`config.mk`:
```
export PLATFORM = ihp-sg13g2
export DESIGN_NAME = operand_fetch_unit
export DESIGN_NICKNAME = d
export VERILOG_FILES = /design/src/rtl/ofu_pkg.sv /design/src/rtl/ofu_bypass_mux.sv /design/src/rtl/operand_fetch_unit.sv
export SDC_FILE = /design/constraint.sdc
export NUM_CORES = 1
export LEC_CHECK = 0
export BUFFER_PORTS_ARGS = -buffer_cell sg13g2_buf_2
export CELL_PAD_IN_SITES_DETAIL_PLACEMENT = 1
export CELL_PAD_IN_SITES_GLOBAL_PLACEMENT = 2
export CORE_MARGIN = 24
export CORE_UTILIZATION = 26
export CTS_CLUSTER_DIAMETER = 50
export CTS_CLUSTER_SIZE = 6
export DETAILED_ROUTE_END_ITERATION = 10
export PLACE_DENSITY_LB_ADDON = 0.05
export SLEW_MARGIN = 25
export SYNTH_ARGS = -nofsm -noshare
export SYNTH_HDL_FRONTEND = slang
export SYNTH_HIERARCHICAL = 1
export SYNTH_SLANG_ARGS = --single-unit
```
`constraint.sdc`:
```
create_clock -name clk -period 1.1 [get_ports clk]
set_input_delay 0.055 -clock clk [delete_from_list [all_inputs] [get_ports clk]]
set_output_delay 0.055 -clock clk [all_outputs]
set_load 0.05 [all_outputs]
```
`src/rtl/ofu_pkg.sv`:
```
// ofu_pkg: widths and types shared by the operand fetch unit and the
// register-bank / issue-side logic around it.
// The optional forwarding feature is selected by the OFU_BYPASS_EN macro.
package ofu_pkg;

    localparam int DATA_W = 16;
    localparam int ADDR_W = 3;

    typedef logic [ADDR_W-1:0] reg_idx_t;
    typedef logic [DATA_W-1:0] word_t;

    // One operand-fetch request as it sits in the read-pending stage.
    typedef struct packed {
        reg_idx_t src1;
        reg_idx_t src2;
        reg_idx_t dst;
    } fetch_req_t;

    // True when a writeback this cycle targets the given register index.
    function automatic logic wbHits(input logic wbValid,
                                    input reg_idx_t wbAddr,
                                    input reg_idx_t idx);
        return wbValid && (wbAddr == idx);
    endfunction

endpackage

```
`src/rtl/ofu_bypass_mux.sv`:
```
// ofu_bypass_mux: per-operand writeback forwarding for the operand fetch unit.
// With OFU_BYPASS_EN defined it holds a bypass register that remembers a
// writeback landing on the edge the bank sampled the read, and selects
// between the live writeback, that remembered value and the bank data.
// Without OFU_BYPASS_EN it simply passes the bank data through.
module ofu_bypass_mux import ofu_pkg::*; (
`ifdef OFU_BYPASS_EN
    input  logic     clk,
    input  logic     rst,
    input  logic     capture_i,
    input  reg_idx_t read_idx_i,
    input  reg_idx_t hold_idx_i,
    input  logic     wb_valid_i,
    input  reg_idx_t wb_addr_i,
    input  word_t    wb_data_i,
`endif
    input  word_t    rf_rdata_i,
    output word_t    operand_o
);

`ifdef OFU_BYPASS_EN
    logic  bypValid_q;
    logic  bypValid_d;
    word_t bypData_q;
    word_t bypData_d;

    // Re-arm the bypass on every edge the bank samples this operand's index,
    // so it tracks a write that the bank read would otherwise miss.
    always_comb begin
        bypValid_d = bypValid_q;
        bypData_d  = bypData_q;
        if (capture_i) begin
            bypValid_d = wbHits(wb_valid_i, wb_addr_i, read_idx_i);
            bypData_d  = wb_data_i;
        end
    end

    // Bypass register; cleared by reset so a dropped request leaves no trace.
    always_ff @(posedge clk or posedge rst) begin
        if (rst) begin
            bypValid_q <= 1'b0;
            bypData_q  <= '0;
        end else begin
            bypValid_q <= bypValid_d;
            bypData_q  <= bypData_d;
        end
    end

    // Newest value wins: live writeback, then sample-edge write, then bank.
    always_comb begin
        operand_o = rf_rdata_i;
        if (wbHits(wb_valid_i, wb_addr_i, hold_idx_i)) begin
            operand_o = wb_data_i;
        end else if (bypValid_q) begin
            operand_o = bypData_q;
        end
    end
`else
    // No forwarding: the operand is whatever the bank returned.
    assign operand_o = rf_rdata_i;
`endif

endmodule

```
`src/rtl/operand_fetch_unit.sv`:
```
// operand_fetch_unit: requester-side front end for the 8x16 register bank.
// Stage R waits out the bank's registered read, stage O presents both
// operands on a valid/ready interface. Writebacks pass straight through to
// the bank write port. Forwarding is enabled by defining OFU_BYPASS_EN.
module operand_fetch_unit import ofu_pkg::*; (
    input  logic     clk,
    input  logic     rst,
    input  logic     req_valid_i,
    output logic     req_ready_o,
    input  reg_idx_t req_src1_i,
    input  reg_idx_t req_src2_i,
    input  reg_idx_t req_dst_i,
    input  logic     wb_valid_i,
    input  reg_idx_t wb_addr_i,
    input  word_t    wb_data_i,
    output reg_idx_t rf_raddr1_o,
    output reg_idx_t rf_raddr2_o,
    input  word_t    rf_rdata1_i,
    input  word_t    rf_rdata2_i,
    output logic     rf_wen_o,
    output reg_idx_t rf_waddr_o,
    output word_t    rf_wdata_o,
    output logic     op_valid_o,
    input  logic     op_ready_i,
    output word_t    op_a_o,
    output word_t    op_b_o,
    output reg_idx_t op_dst_o
);

    logic       rValid_q;
    logic       rValid_d;
    fetch_req_t rReq_q;
    fetch_req_t rReq_d;

    logic       opValid_q;
    logic       opValid_d;
    word_t      opA_q;
    word_t      opA_d;
    word_t      opB_q;
    word_t      opB_d;
    reg_idx_t   opDst_q;
    reg_idx_t   opDst_d;

    logic       rAdv;
    logic       rStall;
    logic       accept;
    word_t      operand1;
    word_t      operand2;

    // R moves into O whenever O is empty or being drained this cycle.
    assign rAdv        = rValid_q && (!opValid_q || op_ready_i);
    assign rStall      = rValid_q && !rAdv;
    assign req_ready_o = !rValid_q || rAdv;
    assign accept      = req_valid_i && req_ready_o;

    // A stalled R keeps presenting its own indices so the bank keeps re-reading them.
    assign rf_raddr1_o = rStall ? rReq_q.src1 : req_src1_i;
    assign rf_raddr2_o = rStall ? rReq_q.src2 : req_src2_i;

    assign rf_wen_o    = wb_valid_i;
    assign rf_waddr_o  = wb_addr_i;
    assign rf_wdata_o  = wb_data_i;

    assign op_valid_o  = opValid_q;
    assign op_a_o      = opA_q;
    assign op_b_o      = opB_q;
    assign op_dst_o    = opDst_q;

`ifdef OFU_BYPASS_EN
    logic capture;

    assign capture = accept || rStall;

    ofu_bypass_mux uBypass1 (
        .clk        (clk),
        .rst        (rst),
        .capture_i  (capture),
        .read_idx_i (rf_raddr1_o),
        .hold_idx_i (rReq_q.src1),
        .wb_valid_i (wb_valid_i),
        .wb_addr_i  (wb_addr_i),
        .wb_data_i  (wb_data_i),
        .rf_rdata_i (rf_rdata1_i),
        .operand_o  (operand1)
    );

    ofu_bypass_mux uBypass2 (
        .clk        (clk),
        .rst        (rst),
        .capture_i  (capture),
        .read_idx_i (rf_raddr2_o),
        .hold_idx_i (rReq_q.src2),
        .wb_valid_i (wb_valid_i),
        .wb_addr_i  (wb_addr_i),
        .wb_data_i  (wb_data_i),
        .rf_rdata_i (rf_rdata2_i),
        .operand_o  (operand2)
    );
`else
    ofu_bypass_mux uBypass1 (
        .rf_rdata_i (rf_rdata1_i),
        .operand_o  (operand1)
    );

    ofu_bypass_mux uBypass2 (
        .rf_rdata_i (rf_rdata2_i),
        .operand_o  (operand2)
    );
`endif

    // R next state: load on accept, otherwise empty out when it advances.
    always_comb begin
        rValid_d = rValid_q;
        rReq_d   = rReq_q;
        if (accept) begin
            rValid_d    = 1'b1;
            rReq_d.src1 = req_src1_i;
            rReq_d.src2 = req_src2_i;
            rReq_d.dst  = req_dst_i;
        end else if (rAdv) begin
            rValid_d = 1'b0;
        end
    end

    // O next state: capture operands as R advances, drop after handshake, else freeze.
    always_comb begin
        opValid_d = opValid_q;
        opA_d     = opA_q;
        opB_d     = opB_q;
        opDst_d   = opDst_q;
        if (rAdv) begin
            opValid_d = 1'b1;
            opA_d     = operand1;
            opB_d     = operand2;
            opDst_d   = rReq_q.dst;
        end else if (op_ready_i) begin
            opValid_d = 1'b0;
        end
    end

    // Pipeline registers; reset drops any in-flight request.
    always_ff @(posedge clk or posedge rst) begin
        if (rst) begin
            rValid_q  <= 1'b0;
            rReq_q    <= '0;
            opValid_q <= 1'b0;
            opA_q     <= '0;
            opB_q     <= '0;
            opDst_q   <= '0;
        end else begin
            rValid_q  <= rValid_d;
            rReq_q    <= rReq_d;
            opValid_q <= opValid_d;
            opA_q     <= opA_d;
            opB_q     <= opB_d;
            opDst_q   <= opDst_d;
        end
    end

endmodule
```
After elaboration in Yosys (flattened, before gate mapping)
Cells that the tools add are included.
{"block": "totals", "elab_cells": 24, "in_bits": 65, "regBits": 46}
{"block": "classes", "reduce_logical": 10, "mux": 6}
{"op": "two-way mux 3 bit", "n": 2}
{"op": "two-way mux 1 bit", "n": 4}
{"op": "nonzero test 2 bit", "n": 2}
{"op": "logical AND 1 bit", "n": 3}
{"op": "logical NOT 1 bit", "n": 3}
{"op": "logical OR 1 bit", "n": 2}

Depth between registers and ports, before layout
{"block": "logic_depth", "depth_word": 6, "depth_mapped": 5, "mapped_depth_nobuf": 3}

Hierarchy
The synthesis kept the hierarchy.
{"module": "operand_fetch_unit", "n_inst": 1, "cells_each": 129, "area_per_inst_um2": 3525.4, "seq_area_each_um2": 2253.5}
{"module": "ofu_bypass_mux", "n_inst": 2, "cells_each": 16, "area_per_inst_um2": 116.1, "seq_area_each_um2": 0.0}

Worst setup path before layout
Ideal clock, no wire load.
{"block": "synth_timing", "path_type": "register to register", "startpoint": "register opValid_q, in the netlist op_valid_o", "endpoint": "register rReq_q[0] (netlist bit)", "n_path_buf": 2, "period_less_slack_ns": 1.005, "setup_slack_ns": 0.095, "path_stages_with_launch": 6, "t_arrival_ns": 0.884, "setup_ns": 0.122, "required_time_ns": 0.978, "cell_sequence": "dfrbpq_1 nand3b_1 buf_8 nand2_2 buf_8 mux2_1"}
{"block": "synth_between", "elab_chain_cells": 5}
{"element": "from (decl)", "line_no": "operand_fetch_unit.sv:35", "text": "logic opValid_q;"}
{"element": "from (signal assigned)", "line_no": "operand_fetch_unit.sv:153", "text": "opValid_q <= opValid_d;"}
{"element": "logical NOT 1 bit", "line_no": "operand_fetch_unit.sv:51", "text": "assign rAdv = rValid_q && (!opValid_q || op_ready_i);"}
{"element": "logical OR 1 bit", "line_no": "operand_fetch_unit.sv:51"}
{"element": "logical AND 1 bit", "line_no": "operand_fetch_unit.sv:51"}
{"element": "logical OR 1 bit", "line_no": "operand_fetch_unit.sv:53", "text": "assign req_ready_o = !rValid_q || rAdv;"}
{"element": "via req_ready_o", "line_no": "operand_fetch_unit.sv:9", "text": "output logic req_ready_o,"}
{"element": "logical AND 1 bit", "line_no": "operand_fetch_unit.sv:54", "text": "assign accept = req_valid_i && req_ready_o;"}
{"element": "to (signal assigned)", "line_no": "operand_fetch_unit.sv:152", "text": "rReq_q <= rReq_d;"}
{"element": "to (decl)", "line_no": "operand_fetch_unit.sv:32", "text": "fetch_req_t rReq_q;"}
The timed path passes the listed nets, and every way through them passes these cells.
A chain may end at the register's enable or synchronous reset.

Final worst setup path
{"block": "layout_timing", "startpoint": "register rValid_q", "endpoint": "output port rf_raddr1_o[1]"}
{"block": "layout_between", "elab_chain_cells": 4}
{"element": "from (decl)", "line_no": "operand_fetch_unit.sv:30", "text": "logic rValid_q;"}
{"element": "from (signal assigned)", "line_no": "operand_fetch_unit.sv:151", "text": "rValid_q <= rValid_d;"}
{"element": "logical AND 1 bit", "line_no": "operand_fetch_unit.sv:51"}
{"element": "logical NOT 1 bit", "line_no": "operand_fetch_unit.sv:52", "text": "assign rStall = rValid_q && !rAdv;"}
{"element": "logical AND 1 bit *", "line_no": "operand_fetch_unit.sv:52"}
{"element": "two-way mux 3 bit *", "line_no": "operand_fetch_unit.sv:57", "text": "assign rf_raddr1_o = rStall ? rReq_q.src1 : req_src1_i;"}
{"element": "to (decl)", "line_no": "operand_fetch_unit.sv:16", "text": "output reg_idx_t rf_raddr1_o,"}
Mark *: on every way between the ends. The rest lies on a longest branch, timed or not.

==> reports/metrics.yaml <==
r2r_slack_ns: 0.16
setup_viol: 0
detail_route.wirelength_um: 8459
grt_pass1_vias: 1442
fmax_mhz: 980.0
synth_nets: 226
io_pins: 128
syn_inst: 161
fillers: 951
arrival_ns: 0.97
core.rowCount: 31
port_buffers: 87
synth_most_common_cell: "buf_1"
status: "complete, no violations"
antenna_found_initial: 0
num_vias: 1330
fin_cells: 240
clockRootBuffer: "buf_4"
min_period_ns: 1.020
net-switching-power_uw: 1086
synth_area_mm2: 0.003758
start_util_pct: 26.72
worst_slack_ns: 0.07957
worstSetupEndpointType: "primary output"
hold_class: "input port to flip-flop"
hold_violations: 0
start_kind: "flip-flop"
tapCellCount: 0
setup_tns_ns: 0
fin_crit_sh_pct: 92.77
reg2reg_depth: 5
place_ws_ns: 0.1838
synth.distinct_cells: 9
drt-initial-drc-count: 54
grt_max_degree: 9
die_x_um: 168.2
cts_tree: "done"
syn_area_per_cell_um2: 23.34
relSlewSlack_pct: 90.58
synth-main-ff-cell: "dfrbpq_1"
netlist_top_cells_count: "buf_1, dfrbpq_1, mux2_1, buf_8, mux2_2"
wl_per_cell_um: 35.25
drv_slew: 0
p_leak_uw: 0.6008
dpl.cell_count: 204
avgViaCountPerCell: 5.542
place_area_mm2: 0.004240
cts.sinks: 46
htree_levels: 3
seq_area_frac_synth_pct: 59.97
swShare_pct: 24.63
hold_path_startpoint: "rf_rdata2_i[5]"
r2r-start: "rValid_q$_DFFE_PP0P_"
ir_drop_v: 0.006371
pwr-share-comb_pct: 24.6
clkPwrFrac_pct: 15.3
drcViolationCount: 0
min_path_cells: 2
yosys_warnings: 5
gr-usage-all-layers_pct: 3.892
fp.dieArea_mm2: 0.02830
clockBufferDepth: 2
intPower_uw: 3321
drive_gt1_share_pct: 47.92
core_mm2: 0.01406
yosysTopAreaCellShare_pct: 59.97
powerDensity_mw_per_mm2: 914.2
die_y_um: 168.2
ys_ff_latch: 46
multi_input_area_um2: 979.8
tightestPinTransition_ns: 0.2363
seqCellArea_mm2: 0.002253
clock_latency_ns: 0.22
clk_pin_slew_ns: 0.05
numCtsBuffers: 9
area_delta_synth_final_pct: 28.30
synth_area_leader_cell: "dfrbpq_1"
ant_nets: 0
timing.clock.skew_ns: 0.002893
drv_fanout: 0
diodes: 0
worstPathRequired_ns: 1.04
finalWeightedCongestion: 0.5210
drv_cap: 0
power_frac_seq_pct: 60.1
overflow: 0
synth_area_leaders: "dfrbpq_1, mux2_1, buf_1"
hpwl_um: 6624
crit_fanout: 8
num-nets-final: 305
hold_end: "op_b_o[5]$_DFFE_PP0P_"
r2r-end: "rReq_q[6]$_DFFE_PP0P_"
path_class: "flip-flop to primary output"
grt_pass1_wl_um: 11570
drtPass1Iterations: 4
final_area_mm2: 0.004821
-- worst max path at each step --
stage | start | to | slack (ns) | depth (start not counted)
2_1_floorplan | rst | op_a_o[0]$_DFFE_PP0P_ | 0.03 | 1
3_3_place_gp | op_valid_o$_DFFE_PP0P_ | op_a_o[12]$_DFFE_PP0P_ | 0.20 | 4
3_5_place_dp | op_valid_o$_DFFE_PP0P_ | op_a_o[12]$_DFFE_PP0P_ | 0.18 | 4
4_1_cts | rValid_q$_DFFE_PP0P_ | rf_raddr1_o[1] | 0.004 | 4
5_1_grt | rValid_q$_DFFE_PP0P_ | rf_raddr2_o[1] | -0.008 | 4
6_report | rValid_q$_DFFE_PP0P_ | rf_raddr1_o[1] | 0.08 | 4
-- metrics by stage --
step / power, uW / util (%) / hold WS [ns]
after global placement: 3701 / 30.15 / 0.1102
after floorplan: 3474 / - / 0.1518
after global routing: 4587 / 34.28 / 0.0001991
after detailed placement: 3714 / 30.15 / 0.1102
final: 4407 / 34.28 / 0.02392
after CTS: 4411 / 31.33 / 0.0007471
-- what timing repair did --
item,in CTS,in global routing
pin swaps,0,1
resized for setup,2,6
endpoints found under the setup margin,6,6
hold buffers,1,23
endpoints found under the hold margin,1,23
setup buffers,0,1
-- power by group through the flow --
stage	registers (uW)	clock network (uW)	logic, uW
global route	2670	768	1140
CTS	2660	714	1040
detailed placement	2680	0	1030
global placement	2670	0	1030
floorplan	3030	0	439
finish	2650	675	1080
-- cell type report --
| class | count | share of cell area, % |
|---|---|---|
| Clock buffer | 9 | 2.710 |
| Inverter | 1 | 0.1129 |
| Sequential cell | 46 | 46.74 |
| Multi-Input combinational cell | 56 | 20.32 |
| Clock inverter | 2 | 0.2258 |
| Timing Repair Buffer | 126 | 29.88 |
-- cell usage in the layout (no fill, tap or decap) --
master	count
buf_2	84
buf_4	17
nand2b_1	3
mux2_2	6
dfrbpq_1	46
inv_1	3
buf_8	6
nand3b_1	1
nand2_2	2
buf_1	4
mux2_1	44
dlygate4sd3_1	24
-- cells by family after synthesis --
kind of cell           Yosys count  synth area share (%)
multiplexers                    50                 24.43
AND/OR/NAND/NOR                  6                 1.642
buffers and inverters           59                 13.95
flip-flops                      46                 59.97
-- critical path, stage by stage, from the launching register on --
cell,delay (ns)
dfrbpq_1,0.21
nand3b_1,0.12
buf_4,0.13
mux2_2,0.15
buf_4,0.12
-- metal layers --
metal | vias to the layer above | global-route usage (%) | part of all wire, % | wire, um
Metal1 | 682 | - | - | -
Metal2 | 620 | 9.820 | 56 | 4756
Metal3 | 28 | 5.907 | 42 | 3579
Metal4 | 0 | 0.3163 | 1.5 | 123
Metal5 | - | 0 | 0 | 0
-- flip-flops by register name, summed over array words and instances, names as in the netlist --
| signal | flops |
|---|---|
| op_a_o | 16 |
| op_b_o | 16 |
| op_dst_o | 3 |
| op_valid_o | 1 |
| rReq_q | 9 |
| rValid_q | 1 |
Note: power is estimated with default switching activity, not from simulation.
